### src/rtl/multicycle_ctrl_if.sv
// multicycle_ctrl_if: IR fields, ALU flag, memory handshake and control strobes
// shared between the sequencer (master) and the datapath (slave).
interface multicycle_ctrl_if;
    logic [6:0] opcode;
    logic [2:0] funct3;
    logic       funct7_5;
    logic       zero;
    logic       mem_ready;
    logic       mem_req;
    logic       mem_we;
    logic       ir_write;
    logic       pc_write;
    logic       pc_src;
    logic       reg_write;
    logic       alu_src;
    logic       mem_to_reg;
    logic [1:0] alu_op;
    logic       illegal;
    logic       bus_err;
    logic [2:0] state;
    modport master (
        input  opcode, funct3, funct7_5, zero, mem_ready,
        output mem_req, mem_we, ir_write, pc_write, pc_src, reg_write,
               alu_src, mem_to_reg, alu_op, illegal, bus_err, state
    );
    modport slave (
        output opcode, funct3, funct7_5, zero, mem_ready,
        input  mem_req, mem_we, ir_write, pc_write, pc_src, reg_write,
               alu_src, mem_to_reg, alu_op, illegal, bus_err, state
    );
endinterface

### src/rtl/multicycle_ctrl.sv
// multicycle_ctrl: FETCH/DECODE/EXEC/MEM/WB sequencer for the RV32I-subset core,
// one shared memory port with req/ready handshake and a wait-cycle timeout.
module multicycle_ctrl #(
    parameter int TIMEOUT = 16,
    parameter int CNT_W   = 5
) (
    input logic clk,
    input logic rst_n,
    multicycle_ctrl_if.master bus
);
    localparam logic [2:0] S_FETCH   = 3'd0;
    localparam logic [2:0] S_DECODE  = 3'd1;
    localparam logic [2:0] S_EXEC    = 3'd2;
    localparam logic [2:0] S_MEMADDR = 3'd3;
    localparam logic [2:0] S_MEM     = 3'd4;
    localparam logic [2:0] S_WB      = 3'd5;
    localparam logic [2:0] S_BRANCH  = 3'd6;
    localparam logic [2:0] S_TRAP    = 3'd7;
    localparam logic [6:0] OP_R  = 7'b0110011;
    localparam logic [6:0] OP_I  = 7'b0010011;
    localparam logic [6:0] OP_LW = 7'b0000011;
    localparam logic [6:0] OP_SW = 7'b0100011;
    localparam logic [6:0] OP_BR = 7'b1100011;
    logic [2:0] st, nxt, dec;
    logic [CNT_W-1:0] cnt;
    logic run, illegal_q, bus_err_q;
    logic is_r, is_i, is_lw, is_sw, is_br;
    logic waiting, ready, timeout;
    logic unused;
    assign unused = bus.funct7_5;
    assign is_r  = bus.opcode == OP_R;
    assign is_i  = bus.opcode == OP_I;
    assign is_lw = bus.opcode == OP_LW;
    assign is_sw = bus.opcode == OP_SW;
    assign is_br = bus.opcode == OP_BR;
    assign dec = (is_r || is_i) ? S_EXEC :
                 ((is_lw || is_sw) && bus.funct3 == 3'b010) ? S_MEMADDR :
                 (is_br && bus.funct3[2:1] == 2'b00) ? S_BRANCH : S_TRAP;
    // run holds FETCH quiet for the first cycle after reset release
    assign waiting = (st == S_FETCH && run) || st == S_MEM;
    assign ready   = waiting && bus.mem_ready;
    assign timeout = waiting && !bus.mem_ready && cnt == CNT_W'(TIMEOUT - 1);
    always_comb begin
        case (st)
            S_FETCH:   nxt = ready ? S_DECODE : timeout ? S_TRAP : S_FETCH;
            S_DECODE:  nxt = dec;
            S_EXEC:    nxt = S_WB;
            S_MEMADDR: nxt = S_MEM;
            S_MEM:     nxt = ready ? (is_sw ? S_FETCH : S_WB) : timeout ? S_TRAP : S_MEM;
            S_WB:      nxt = S_FETCH;
            S_BRANCH:  nxt = S_FETCH;
            default:   nxt = S_TRAP;
        endcase
    end
    always_ff @(posedge clk or negedge rst_n) begin
        if (!rst_n) begin
            run       <= 1'b0;
            st        <= S_FETCH;
            cnt       <= '0;
            illegal_q <= 1'b0;
            bus_err_q <= 1'b0;
        end else begin
            run       <= 1'b1;
            st        <= nxt;
            cnt       <= (waiting && !bus.mem_ready) ? cnt + 1'b1 : '0;
            illegal_q <= illegal_q | (st == S_DECODE && dec == S_TRAP);
            bus_err_q <= bus_err_q | timeout;
        end
    end
    assign bus.state      = st;
    assign bus.illegal    = illegal_q;
    assign bus.bus_err    = bus_err_q;
    assign bus.mem_req    = (st == S_FETCH && run) || st == S_MEM;
    assign bus.mem_we     = st == S_MEM && is_sw;
    assign bus.ir_write   = st == S_FETCH && ready;
    assign bus.pc_write   = (st == S_MEM && ready && is_sw) || st == S_WB || st == S_BRANCH;
    assign bus.pc_src     = st == S_BRANCH && (bus.funct3[0] ? !bus.zero : bus.zero);
    assign bus.reg_write  = st == S_WB;
    assign bus.alu_src    = (st == S_EXEC && is_i) || st == S_MEMADDR || st == S_MEM;
    assign bus.mem_to_reg = st == S_WB && is_lw;
    assign bus.alu_op     = st == S_EXEC ? 2'b10 : st == S_BRANCH ? 2'b01 : 2'b00;
endmodule

### src/flat_wrapper.sv
// flat-port wrapper written by rule: the top's interface ports become plain ports
module multicycle_ctrl_flat 
#(
    parameter int TIMEOUT = 16,
    parameter int CNT_W   = 5
)
  (clk, rst_n, bus_opcode, bus_funct3, bus_funct7_5, bus_zero, bus_mem_ready, bus_mem_req, bus_mem_we, bus_ir_write, bus_pc_write, bus_pc_src, bus_reg_write, bus_alu_src, bus_mem_to_reg, bus_alu_op, bus_illegal, bus_bus_err, bus_state);
  multicycle_ctrl_if bus_i ();
  input logic clk;
  input logic rst_n;
  input wire logic [$bits(bus_i.opcode)-1:0] bus_opcode;
  input wire logic [$bits(bus_i.funct3)-1:0] bus_funct3;
  input wire logic [$bits(bus_i.funct7_5)-1:0] bus_funct7_5;
  input wire logic [$bits(bus_i.zero)-1:0] bus_zero;
  input wire logic [$bits(bus_i.mem_ready)-1:0] bus_mem_ready;
  output wire logic [$bits(bus_i.mem_req)-1:0] bus_mem_req;
  output wire logic [$bits(bus_i.mem_we)-1:0] bus_mem_we;
  output wire logic [$bits(bus_i.ir_write)-1:0] bus_ir_write;
  output wire logic [$bits(bus_i.pc_write)-1:0] bus_pc_write;
  output wire logic [$bits(bus_i.pc_src)-1:0] bus_pc_src;
  output wire logic [$bits(bus_i.reg_write)-1:0] bus_reg_write;
  output wire logic [$bits(bus_i.alu_src)-1:0] bus_alu_src;
  output wire logic [$bits(bus_i.mem_to_reg)-1:0] bus_mem_to_reg;
  output wire logic [$bits(bus_i.alu_op)-1:0] bus_alu_op;
  output wire logic [$bits(bus_i.illegal)-1:0] bus_illegal;
  output wire logic [$bits(bus_i.bus_err)-1:0] bus_bus_err;
  output wire logic [$bits(bus_i.state)-1:0] bus_state;
  assign bus_i.opcode = bus_opcode;
  assign bus_i.funct3 = bus_funct3;
  assign bus_i.funct7_5 = bus_funct7_5;
  assign bus_i.zero = bus_zero;
  assign bus_i.mem_ready = bus_mem_ready;
  assign bus_mem_req = bus_i.mem_req;
  assign bus_mem_we = bus_i.mem_we;
  assign bus_ir_write = bus_i.ir_write;
  assign bus_pc_write = bus_i.pc_write;
  assign bus_pc_src = bus_i.pc_src;
  assign bus_reg_write = bus_i.reg_write;
  assign bus_alu_src = bus_i.alu_src;
  assign bus_mem_to_reg = bus_i.mem_to_reg;
  assign bus_alu_op = bus_i.alu_op;
  assign bus_illegal = bus_i.illegal;
  assign bus_bus_err = bus_i.bus_err;
  assign bus_state = bus_i.state;
  multicycle_ctrl #(.TIMEOUT(TIMEOUT), .CNT_W(CNT_W)) u_core (.clk(clk), .rst_n(rst_n), .bus(bus_i));
endmodule
### config.mk
export PLATFORM = asap7
export DESIGN_NAME = multicycle_ctrl_flat
export DESIGN_NICKNAME = d
export VERILOG_FILES = /design/src/rtl/multicycle_ctrl_if.sv /design/src/rtl/multicycle_ctrl.sv /design/src/flat_wrapper.sv
export SDC_FILE = /design/constraint.sdc
export NUM_CORES = 1
export LEC_CHECK = 0
export ABC_AREA = 1
export BUFFER_PORTS_ARGS = -buffer_cell BUFx2_ASAP7_75t_R
export CORE_MARGIN = 1
export CORE_UTILIZATION = 55
export CORNER = WC
export CTS_CLUSTER_DIAMETER = 20
export DETAILED_ROUTE_END_ITERATION = 12
export GPL_ROUTABILITY_DRIVEN = 0
export GPL_TIMING_DRIVEN = 0
export HOLD_SLACK_MARGIN = 8.0
export PLACE_DENSITY = 0.92
export SYNTH_ARGS = -nofsm -noshare
export SYNTH_HDL_FRONTEND = slang
export SYNTH_SLANG_ARGS = --single-unit
### constraint.sdc
# times in ps, capacitances in fF
create_clock -name clk -period 787 [get_ports clk]
set_input_delay 196.75 -clock clk [delete_from_list [all_inputs] [get_ports clk]]
set_output_delay 196.75 -clock clk [all_outputs]
set_load 1 [all_outputs]
### Word-level counts from Yosys, hierarchy flattened

Index checks and enable logic that the tools add are counted.

* register bits: 11
* bits of input ports: 15
* output and inout port bits: 15

* add/subtract/negate cells: 1
* equality and inequality tests: 14
* multiplexer cells: 13
* bitwise gates (word level): 2
* reductions and logical operators: 26

Operator list (count)
* 3-bit 2-to-1 mux: 6
* 3-bit one-hot mux with 6 select lines: 1
* 7-bit by 6-bit equality test with 1-bit output (second input constant): 2
* 1-bit logical AND: 14
* 3-bit equality test (second input constant): 4
* 3-bit by 2-bit equality test with 1-bit output (second input constant): 3
* 7-bit by 2-bit equality test with 1-bit output (second input constant): 1
* 7-bit by 5-bit equality test with 1-bit output (second input constant): 1
* 7-bit equality test (second input constant): 1
* 1-bit logical OR: 7
* 5-bit by 1-bit adder with 5-bit output (second input constant): 1
* 5-bit by 4-bit equality test with 1-bit output (second input constant): 1
* 5-bit 2-to-1 mux: 1
* 2-bit 2-to-1 mux: 2
* 3-bit by 1-bit equality test with 1-bit output (second input constant): 1
* 3-bit zero test: 1
* 1-bit 2-to-1 mux: 3
* 1-bit zero test: 2
* 2-bit zero test: 1
* 1-bit bitwise OR: 2
* 2-bit OR reduction: 1

### Logic depth before layout (Yosys ltp)

Gate-level depths: netlist of the first run.

* word-level depth: 8
* gate-level depth with buffers: 7
* gate-level depth less buffers: 6

### Worst setup path before layout of the first run

Ideal clock, no wire load.

* path kind: input -> output
* start: input port bus_opcode[0]
* end: output port bus_pc_write
* arrival time: 355.1 ps
* required time: 590.2 ps
* setup slack: 235.2 ps
* stages on the path: 5
* path through: AND2x2 > NAND2x1 > NOR2x1 > AND2x2 > AO21x1

* word-level cells in the longest chain between the ends: 4

Ends and longest elaborated chain
* from (decl): line flat_wrapper.sv:11 `input wire logic [$bits(bus_i.opcode)-1:0] bus_opcode;`
* 7-bit by 6-bit equality test with 1-bit output: line multicycle_ctrl.sv:34 `assign is_sw = bus.opcode == OP_SW;`
* 1-bit logical AND: line multicycle_ctrl.sv:76 `assign bus.pc_write = (st == S_MEM && ready && is_sw) || st == S_WB || st == S_BRANCH;`
* 1-bit logical OR (2 in a row): line multicycle_ctrl.sv:76
* to (decl): line flat_wrapper.sv:19 `output wire logic [$bits(bus_i.pc_write)-1:0] bus_pc_write;`

No other way between the ends.

### Worst setup path after layout of the first run

Same ends and word-level chain as after synthesis.

==> results of run 1 <==
==> worst max path at each step <==
stage / start / end
floorplan: bus_opcode[0] / bus_pc_write
global placement: bus_opcode[0] / bus_pc_write
detailed placement: bus_opcode[0] / bus_pc_write
CTS: bus_opcode[0] / bus_pc_write
global route: bus_opcode[0] / bus_pc_write
finish: bus_opcode[0] / bus_pc_write
==> logic make-up after synthesis <==
| kind of cell | Yosys count | share of synthesized area |
|---|---|---|
| AOI/OAI and AO/OA | 11 | 0.0943 |
| xor gates and xnor gates | 1 | 0.0133 |
| buffers and inverters | 20 | 0.0943 |
| DFF | 11 | 0.346 |
| other | 1 | 0.00363 |
| and+or+nand+nor | 55 | 0.449 |
==> per-stage QoR <==
step | worst slack (ps) | cell area (sq um) | util | total power [mW]
after floorplan | 235 | 12.5 | - | 0.0495
after global routing | 166 | 16.0 | 0.750 | 0.0742
after detailed placement | 175 | 15.6 | 0.731 | 0.0601
after global placement | 178 | 15.6 | 0.731 | 0.0593
final | 174 | 16.0 | 0.750 | 0.0712
after CTS | 175 | 16.0 | 0.750 | 0.0717
==> synthesized netlist by cell type, drive strengths merged, types with 2 or more instances <==
cell type	number	share of area
OR3	4	0.029
AND4	2	0.017
AO21	5	0.036
AND2	7	0.051
INV	17	0.070
NAND3	6	0.080
BUF	3	0.024
DFFASRHQN	11	0.35
OAI21	5	0.048
NOR2	15	0.11
NAND2	11	0.080
AND3	8	0.058
==> metal layers <==
layer,part of all wire,vias to the layer above,track usage
M7,0,-,0
M6,0,0,0
M5,0.057,0,0.0259
M4,0.10,22,0.0330
M3,0.51,46,0.134
M2,0.33,465,0.114
M1,-,383,-
==> layout make-up <==
type	count	area, sq um	share of cell area
plain buffers	3	0.292	0.0182
clock buffers	4	0.423	0.0264
inverters	17	0.846	0.0529
repair buffers	28	2.04	0.128
multi-input cells	67	6.71	0.419
flip-flops and latches	11	4.17	0.261
well taps	34	0.991	0.0620
tie cells	12	0.525	0.0328
==> flip-flops by register name (all words and copies together) (netlist names) <==
signal and flops:
u_core.cnt 5, u_core.bus.illegal 1, u_core.run 1, u_core.bus.bus_err 1
u_core.bus.state 3
==> power breakdown <==
group	internal (mW)	total, mW	switching (mW)
combinational	0.0203	0.0411	0.0207
sequential	0.0138	0.0186	0.00477
clock	0.00718	0.0115	0.00432
total	0.0412	0.0712	0.0297
==> impl_table.tex, run 1 <==
\begin{tabular}{lr}
\hline
Metric & Value \\
\hline
\multicolumn{2}{l}{\textbf{Outcome}} \\
\quad Run status & completed \\
\multicolumn{2}{l}{\textbf{Logic synthesis}} \\
\quad Prevailing post-synth register cell & DFFASRHQNx1\_ASAP7\_75t\_R \\
\quad Count of distinct cell types in the synthesized netlist & 21 \\
\quad Cell area after technology mapping & about 12 sq um \\
\quad Share of async-settable or async-resettable flops after synthesis & 1.00 \\
\quad Total number of yosys warnings & 1 \\
\quad Synthesized instance count & 99 \\
\quad Number of synthesized register bits & 11 \\
\quad Portion of the post-synthesis area used by sequential elements & 0.346 \\
\quad Syn avg cell area & between 0.1 and 0.15 sq um \\
\multicolumn{2}{l}{\textbf{Detailed routing}} \\
\quad Wire length per cell after detailed routing & between 1 and 1.5 um \\
\quad M2 wire length & slightly below 70 um \\
\quad Aggregate routed wire length & 211 um \\
\quad Count of vias placed by the detailed router & between 900 and 1,000 \\
\quad Count of routing violations after the opening detailed-route iteration & 7 \\
\quad Number of vias per cell & 5.20 \\
\quad Number of iterations in the first detailed-routing pass & 2 \\
\quad Amount of wire on M3 after detailed routing & $\sim$110 um \\
\quad M4 wire len & roughly 21 um \\
\quad Post-route DRC & 0 \\
\quad Post-route ant nets & 0 \\
\multicolumn{2}{l}{\textbf{Critical path}} \\
\quad Worst path slowest cell & AND2x2\_ASAP7\_75t\_R \\
\quad Required time at the endpoint of the critical path & approximately 600 ps \\
\quad Critical path launch point type & input pin \\
\quad Crit path buffers/inverters & 2 \\
\quad Startpoint of the worst-slack reg-to-reg timing path & u\_core.bus.state[2]\$\_DFF\_PN0\_ \\
\quad Critical path, cell by cell & BUFx2 > AND2x2 > NAND2x1 > NOR2x1 > AND2x2 > AO21x1 > BUFx2 \\
\quad Logic depth of the worst setup path including buffers & 7 \\
\quad Crit path arrival time & between 400 and 500 ps \\
\quad Family with the most delay on the worst path & simple AND/OR/NAND/NOR gates \\
\quad Worst r2r path cells & 5 \\
\quad Type of element capturing the critical path & output port \\
\quad Worst R2R End & u\_core.bus.bus\_err\$\_DFF\_PN0\_ \\
\quad Maximum fanout along the worst path & 3 \\
\quad Worst setup path category & in2out \\
\quad Register-to-register setup slack & 439 ps \\
\quad Largest incremental delay on the critical path & $\sim$39 ps \\
\multicolumn{2}{l}{\textbf{Die}} \\
\quad Width of the die & about 6.7 um \\
\quad Row cnt & 17 \\
\quad Vertical extent of the die & 6.68 um \\
\quad Top-level I/O count & 30 \\
\quad Starting utilization of the core area & 0.566 \\
\quad Area enclosed by the die boundary & 44.6 sq um \\
\quad Area inside the core boundary & 21.3 sq um \\
\multicolumn{2}{l}{\textbf{Run}} \\
\quad Max-capacitance violation count & 0 \\
\multicolumn{2}{l}{\textbf{Clocking}} \\
\quad Num Clock Sinks & 11 \\
\quad TritonCTS Buffers & 3 \\
\quad Count of hold-fix buffers inserted at cts & 0 \\
\quad CTS tree & built \\
\quad Root Driver & BUFx2\_ASAP7\_75t\_R \\
\quad Post-cts gate resize count & 0 \\
\quad Clock latency of the later-clocked register in the worst-skew pair & roughly 59 ps \\
\quad Clock-pin slew of the registers on the worst-case setup and hold paths & roughly 32 ps \\
\quad Number of H-tree levels & 1 \\
\quad CTS max path bufs & 2 \\
\quad Number of setup buffers added after CTS & 0 \\
\multicolumn{2}{l}{\textbf{Timing}} \\
\quad Setup repair after global routing missed its margin & false \\
\quad Maximum clock frequency & 1630 MHz \\
\quad Setup violations, final & 0 \\
\quad Final count of pins violating max slew & 0 \\
\quad Worst hold slack after final layout & 80.8 ps \\
\quad Worst relative slew slack & 0.673 \\
\quad Share of the cycle needed by the critical path after routing & 0.779 \\
\quad Post-route setup TNS & 0 ps \\
\quad Setup Skew & $\sim$4 ps \\
\quad Final Hold Vio Count & 0 \\
\quad Shortest clock period the worst path allows after layout & $\sim$610 ps \\
\quad Worst Max-Slew Pin Slew & 105 ps \\
\multicolumn{2}{l}{\textbf{GRT}} \\
\quad First-pass GRT wire length & about 360 um \\
\quad Gr ovfl total & 0 \\
\quad Pin count of the biggest net entering global routing & 12 \\
\quad Vias in the first global route & roughly 900 \\
\quad Total GRT Usage & 0.0628 \\
\multicolumn{2}{l}{\textbf{Finish}} \\
\quad Leading cell type in the layout, fill and taps excluded & BUFx2\_ASAP7\_75t\_R \\
\quad Area added between synthesis and finish & 32.6\% \\
\quad \# nets final & approximately 160 \\
\quad Proportion of layout cells with a drive suffix above 1 & 0.338 \\
\quad Antenna Diode Count & 0 \\
\quad Filler cell count in the final layout & slightly above 100 \\
\quad Final cell count without fillers & 176 \\
\quad Commonest non-fill, non-tap cells in the layout & BUFx2\_ASAP7\_75t\_R, INVx1\_ASAP7\_75t\_R, NOR2x1\_ASAP7\_75t\_R \\
\multicolumn{2}{l}{\textbf{Power}} \\
\quad Cell area power density & $\sim$4400 nW/um\^{}2 \\
\quad Largest voltage drop on the vdd net & between 0.002 and 0.0025 V \\
\quad Lkg Pwr & around 160 nW \\
\multicolumn{2}{l}{\textbf{Place}} \\
\quad Detail Placement HPWL & 188 um \\
\quad Number of cells in the design after placement & about 170 \\
\quad Port Buffers & 28 \\
\multicolumn{2}{l}{\textbf{Worst hold path}} \\
\quad Critical hold path startpoint & u\_core.bus.bus\_err\$\_DFF\_PN0\_ \\
\quad Hold EP & u\_core.bus.bus\_err\$\_DFF\_PN0\_ \\
\quad Instance count along the most critical hold path & 1 \\
\quad Path category of the worst min-delay check & reg2reg \\
\hline
\end{tabular}
Note: power is estimated with default switching activity, not from simulation.
==> inputs of run 2 (changes only) <==
--- a/config.mk
+++ b/config.mk
@@ -5,17 +5,17 @@
 export SDC_FILE = /design/constraint.sdc
 export NUM_CORES = 1
 export LEC_CHECK = 0
-export ABC_AREA = 1
+export ABC_AREA = 0
 export BUFFER_PORTS_ARGS = -buffer_cell BUFx2_ASAP7_75t_R
 export CORE_MARGIN = 1
-export CORE_UTILIZATION = 55
+export CORE_UTILIZATION = 50
 export CORNER = WC
 export CTS_CLUSTER_DIAMETER = 20
 export DETAILED_ROUTE_END_ITERATION = 12
 export GPL_ROUTABILITY_DRIVEN = 0
 export GPL_TIMING_DRIVEN = 0
 export HOLD_SLACK_MARGIN = 8.0
-export PLACE_DENSITY = 0.92
+export PLACE_DENSITY = 0.87
 export SYNTH_ARGS = -nofsm -noshare
 export SYNTH_HDL_FRONTEND = slang
 export SYNTH_SLANG_ARGS = --single-unit
==> constraint.sdc (replaced) <==
# times in ps, capacitances in fF
create_clock -name clk -period 620 [get_ports clk]
set_input_delay 155 -clock clk [delete_from_list [all_inputs] [get_ports clk]]
set_output_delay 155 -clock clk [all_outputs]
set_load 1 [all_outputs]
==> run 2 against run 1 <==
Against the previous run:
- sequential share of layout area increased by 1.5 points
- die area increased by 1.5%
- worst hold slack got worse by 0.47 ps
- largest cell class unchanged
- highest routed layer unchanged
- area after synthesis decreased by 7.1%
- total power increased by 15%
==> impl_table.tex, run 2 <==
\begin{tabular}{lr}
\hline
Metric & Value \\
\hline
\multicolumn{2}{l}{\textbf{Clocking}} \\
\quad TritonCTS Buffers & 3 (unchanged) \\
\quad Clock latency of the later-clocked register in the worst-skew pair & 59 ps (about the same) \\
\quad Root Driver & BUFx2\_ASAP7\_75t\_R (unchanged) \\
\quad Num Clock Sinks & 11 (unchanged) \\
\quad Post-cts gate resize count & 0 (unchanged) \\
\quad CTS max path bufs & 2 (unchanged) \\
\quad Number of setup buffers added after CTS & 0 (unchanged) \\
\quad Number of H-tree levels & 1 (unchanged) \\
\quad CTS tree & built (unchanged) \\
\quad Clock-pin slew of the registers on the worst-case setup and hold paths & 35 ps (was 32 ps) \\
\quad Count of hold-fix buffers inserted at cts & 0 (unchanged) \\
\multicolumn{2}{l}{\textbf{Outcome}} \\
\quad Run status & completed (unchanged) \\
\multicolumn{2}{l}{\textbf{Critical path}} \\
\quad Top cell by count, worst path & BUFx2\_ASAP7\_75t\_R \\
\quad Worst path slowest cell & AND5x1\_ASAP7\_75t\_R (was AND2x2\_ASAP7\_75t\_R) \\
\quad Maximum fanout along the worst path & 4 (was 3) \\
\quad Type of element capturing the critical path & output port (unchanged) \\
\quad Critical path, cell by cell & BUFx2 > NOR2x1 > AND5x1 > AO21x1 > OA211x2 > BUFx2 > BUFx2 (was BUFx2 > AND2x2 > NAND2x1 > NOR2x1 > AND2x2 > AO21x1 > BUFx2) \\
\quad Critical path launch point type & input pin (unchanged) \\
\quad Crit path buffers/inverters & 3 (was 2) \\
\quad Required time at the endpoint of the critical path & 465 ps (was 590 ps) \\
\quad Largest incremental delay on the critical path & 83 ps (was 39 ps) \\
\quad Register-to-register setup slack & 216 ps (was 439 ps) \\
\quad Crit path arrival time & 415 ps (was 416 ps) \\
\quad Worst setup path category & in2out (unchanged) \\
\quad Family with the most delay on the worst path & simple AND/OR/NAND/NOR gates (unchanged) \\
\multicolumn{2}{l}{\textbf{Logic synthesis}} \\
\quad Cell area after technology mapping & 11.2 sq um (was 12.1 sq um) \\
\quad Portion of the post-synthesis area used by sequential elements & 0.372 (was 0.346) \\
\quad Share of the synthesized area in the top cell type & 0.372 (was 0.346) \\
\quad Top cells by area in the synthesized netlist & DFFASRHQNx1\_ASAP7\_75t\_R, AND3x1\_ASAP7\_75t\_R, INVx1\_ASAP7\_75t\_R (was DFFASRHQNx1\_ASAP7\_75t\_R, NOR2x1\_ASAP7\_75t\_R, NAND2x1\_ASAP7\_75t\_R) \\
\quad Synth area leader & DFFASRHQNx1\_ASAP7\_75t\_R (unchanged) \\
\quad Prevailing post-synth register cell & DFFASRHQNx1\_ASAP7\_75t\_R (unchanged) \\
\quad Total number of yosys warnings & 1 (unchanged) \\
\quad Syn avg cell area & 0.127 sq um (was 0.122 sq um) \\
\quad Leading post-synthesis cells by instance count & INVx1\_ASAP7\_75t\_R, DFFASRHQNx1\_ASAP7\_75t\_R, AND3x1\_ASAP7\_75t\_R, NAND2x1\_ASAP7\_75t\_R (was INVx1\_ASAP7\_75t\_R, NOR2x1\_ASAP7\_75t\_R, DFFASRHQNx1\_ASAP7\_75t\_R, NAND2x1\_ASAP7\_75t\_R, AND3x1\_ASAP7\_75t\_R) \\
\quad Count of distinct cell types in the synthesized netlist & 23 (was 21) \\
\quad Combinational family with the most area after synthesis & simple AND/OR/NAND/NOR gates (unchanged) \\
\quad Synthesized instance count & 88 (was 99) \\
\quad Synthesized-area fraction occupied by and/or/nand/nor cells & 0.326 (was 0.449) \\
\quad Share of async-settable or async-resettable flops after synthesis & 1.00 (unchanged) \\
\quad Complex-gate fraction of the synthesized area & 0.134 (was 0.0943) \\
\quad Share of synthesized cell area in full adder, half adder and majority cells & 0 (unchanged) \\
\quad Number of synthesized register bits & 11 (unchanged) \\
\quad XOR/XNOR Fraction of Synth Area & 0.0573 (was 0.0133) \\
\quad Most frequent cell after synthesis & INVx1\_ASAP7\_75t\_R \\
\multicolumn{2}{l}{\textbf{Finish}} \\
\quad Commonest non-fill, non-tap cells in the layout & BUFx2\_ASAP7\_75t\_R, INVx1\_ASAP7\_75t\_R, TIEHIx1\_ASAP7\_75t\_R (was BUFx2\_ASAP7\_75t\_R, INVx1\_ASAP7\_75t\_R, NOR2x1\_ASAP7\_75t\_R) \\
\quad Final cell count without fillers & 165 (was 176) \\
\quad \# nets final & 147 (was 158) \\
\quad Proportion of layout cells with a drive suffix above 1 & 0.397 (was 0.338) \\
\quad Antenna Diode Count & 0 (unchanged) \\
\quad Largest register FFs & 5 (unchanged) \\
\quad Area added between synthesis and finish & 35.2\% (was 32.6\%) \\
\quad Filler cell count in the final layout & 118 (was 102) \\
\quad Leading cell type in the layout, fill and taps excluded & BUFx2\_ASAP7\_75t\_R (unchanged) \\
\quad Top reg by flops & u\_core.cnt (unchanged) \\
\multicolumn{2}{l}{\textbf{Detailed routing}} \\
\quad Number of iterations in the first detailed-routing pass & 2 (unchanged) \\
\quad Aggregate routed wire length & 212 um (was 211 um) \\
\quad Count of vias placed by the detailed router & 941 (was 916) \\
\quad M2 wire length & 67 um (was 69 um) \\
\quad Wire length per cell after detailed routing & 1.28 um (was 1.20 um) \\
\quad Amount of wire on M3 after detailed routing & 99 um (was 107 um) \\
\quad Post-route ant nets & 0 (unchanged) \\
\quad Post-route DRC & 0 (unchanged) \\
\quad Number of vias per cell & 5.70 (was 5.20) \\
\quad M4 wire len & 26 um (was 21 um) \\
\quad Count of routing violations after the opening detailed-route iteration & 18 (was 7) \\
\multicolumn{2}{l}{\textbf{Timing}} \\
\quad Setup repair after global routing missed its margin & false (unchanged) \\
\quad Worst Max-Slew Pin Slew & 80.9 ps (was 105 ps) \\
\quad Final count of pins violating max slew & 0 (unchanged) \\
\quad Worst relative slew slack & 0.747 (was 0.673) \\
\quad Setup violations, final & 0 (unchanged) \\
\quad Post-route setup TNS & 0 ps (unchanged) \\
\quad Fin worst setup slack & 49.8 ps (was 174 ps) \\
\quad Shortest clock period the worst path allows after layout & 570 ps \\
\quad Setup Skew & 4.01 ps (about the same) \\
\quad Share of the cycle needed by the critical path after routing & 0.920 \\
\quad Maximum clock frequency & $\sim$1800 MHz \\
\quad Final Hold Vio Count & 0 (unchanged) \\
\multicolumn{2}{l}{\textbf{GRT}} \\
\quad Vias in the first global route & 901 (was 903) \\
\quad First-pass GRT wire length & 350 um (was 355 um) \\
\quad Pin count of the biggest net entering global routing & 12 (unchanged) \\
\quad Total GRT Usage & 0.0606 (was 0.0628) \\
\quad Gr ovfl total & 0 (unchanged) \\
\multicolumn{2}{l}{\textbf{Place}} \\
\quad Port Buffers & 28 (unchanged) \\
\quad Placement Setup Slack & 50.0 ps (was 175 ps) \\
\quad Number of cells in the design after placement & 161 (was 172) \\
\quad Detail Placement HPWL & 182 um (was 188 um) \\
\multicolumn{2}{l}{\textbf{Power}} \\
\quad Largest voltage drop on the vdd net & 0.00310 V (was 0.00207 V) \\
\quad Cell area power density & 5400 nW/um\^{}2 (was 4450 nW/um\^{}2) \\
\quad Lkg Pwr & 159 nW (was 165 nW) \\
\quad Final total power & 0.0818 mW (was 0.0712 mW) \\
\multicolumn{2}{l}{\textbf{Die}} \\
\quad Area inside the core boundary & 21.6 sq um (was 21.3 sq um) \\
\quad Row cnt & 17 (unchanged) \\
\quad Width of the die & 6.73 um (was 6.68 um) \\
\quad Vertical extent of the die & 6.73 um (was 6.68 um) \\
\quad Area enclosed by the die boundary & 45.3 sq um (was 44.6 sq um) \\
\quad Top-level I/O count & 30 (unchanged) \\
\quad Starting utilization of the core area & 0.519 (was 0.566) \\
\multicolumn{2}{l}{\textbf{Run}} \\
\quad Max-capacitance violation count & 0 (unchanged) \\
\multicolumn{2}{l}{\textbf{Worst hold path}} \\
\quad Path category of the worst min-delay check & reg2reg (unchanged) \\
\hline
\end{tabular}
## run 2: report_power, final
part           internal, mW  switching, mW
combinational        0.0240         0.0235
clock               0.00912        0.00573
sequential           0.0169        0.00235
## run 2: cell type report
type	instances	area, sq um	share of cell area
repair buffers	28	2.04	0.135
well taps	34	0.991	0.0655
plain buffers	5	0.467	0.0308
flip-flops and latches	11	4.17	0.276
inverters	16	0.729	0.0482
tie cells	12	0.525	0.0347
clock buffers	4	0.423	0.0279
multi-input cells	55	5.79	0.382
## run 2: metal layers
metal | up-vias | GRT usage | share of wire
M1 | 371 | - | -
M2 | 473 | 0.127 | 0.32
M3 | 72 | 0.123 | 0.47
M4 | 25 | 0.0243 | 0.12
M5 | 0 | 0.0219 | 0.090
M6 | 0 | 0 | 0
M7 | - | 0 | 0
## run 2: logic make-up (layout without fill, tap and decap cells)
| kind of cell | Yosys count | after routing |
|---|---|---|
| compound gates | 12 | 12 |
| xor+xnor | 4 | 4 |
| buf+inv | 21 | 53 |
| flops | 11 | 11 |
| other cells | 1 | 12 |
| simple gates | 39 | 39 |
## run 2: final timing paths
path	cells after the start	end	start
max	7	bus_pc_write	bus_opcode[2]
min in group asynchronous	1	u_core.bus.bus_err$_DFF_PN0_	rst_n
max in group asynchronous	1	u_core.bus.state[0]$_DFF_PN0_	rst_n
min reg2reg	1	u_core.bus.bus_err$_DFF_PN0_	u_core.bus.bus_err$_DFF_PN0_
max reg2reg	5	u_core.bus.state[2]$_DFF_PN0_	u_core.cnt[0]$_DFF_PN0_
min	1	u_core.bus.bus_err$_DFF_PN0_	u_core.bus.bus_err$_DFF_PN0_
## run 2: stage by stage
| step | utilization | hold slack [ps] | area (sq um) |
|---|---|---|---|
| after floorplan | - | 77.6 | 11.7 |
| after global placement | 0.682 | 80.1 | 14.7 |
| after detailed placement | 0.682 | 81.8 | 14.7 |
| after CTS | 0.702 | 81.1 | 15.1 |
| after global routing | 0.702 | 84.1 | 15.1 |
| final | 0.702 | 80.3 | 15.1 |
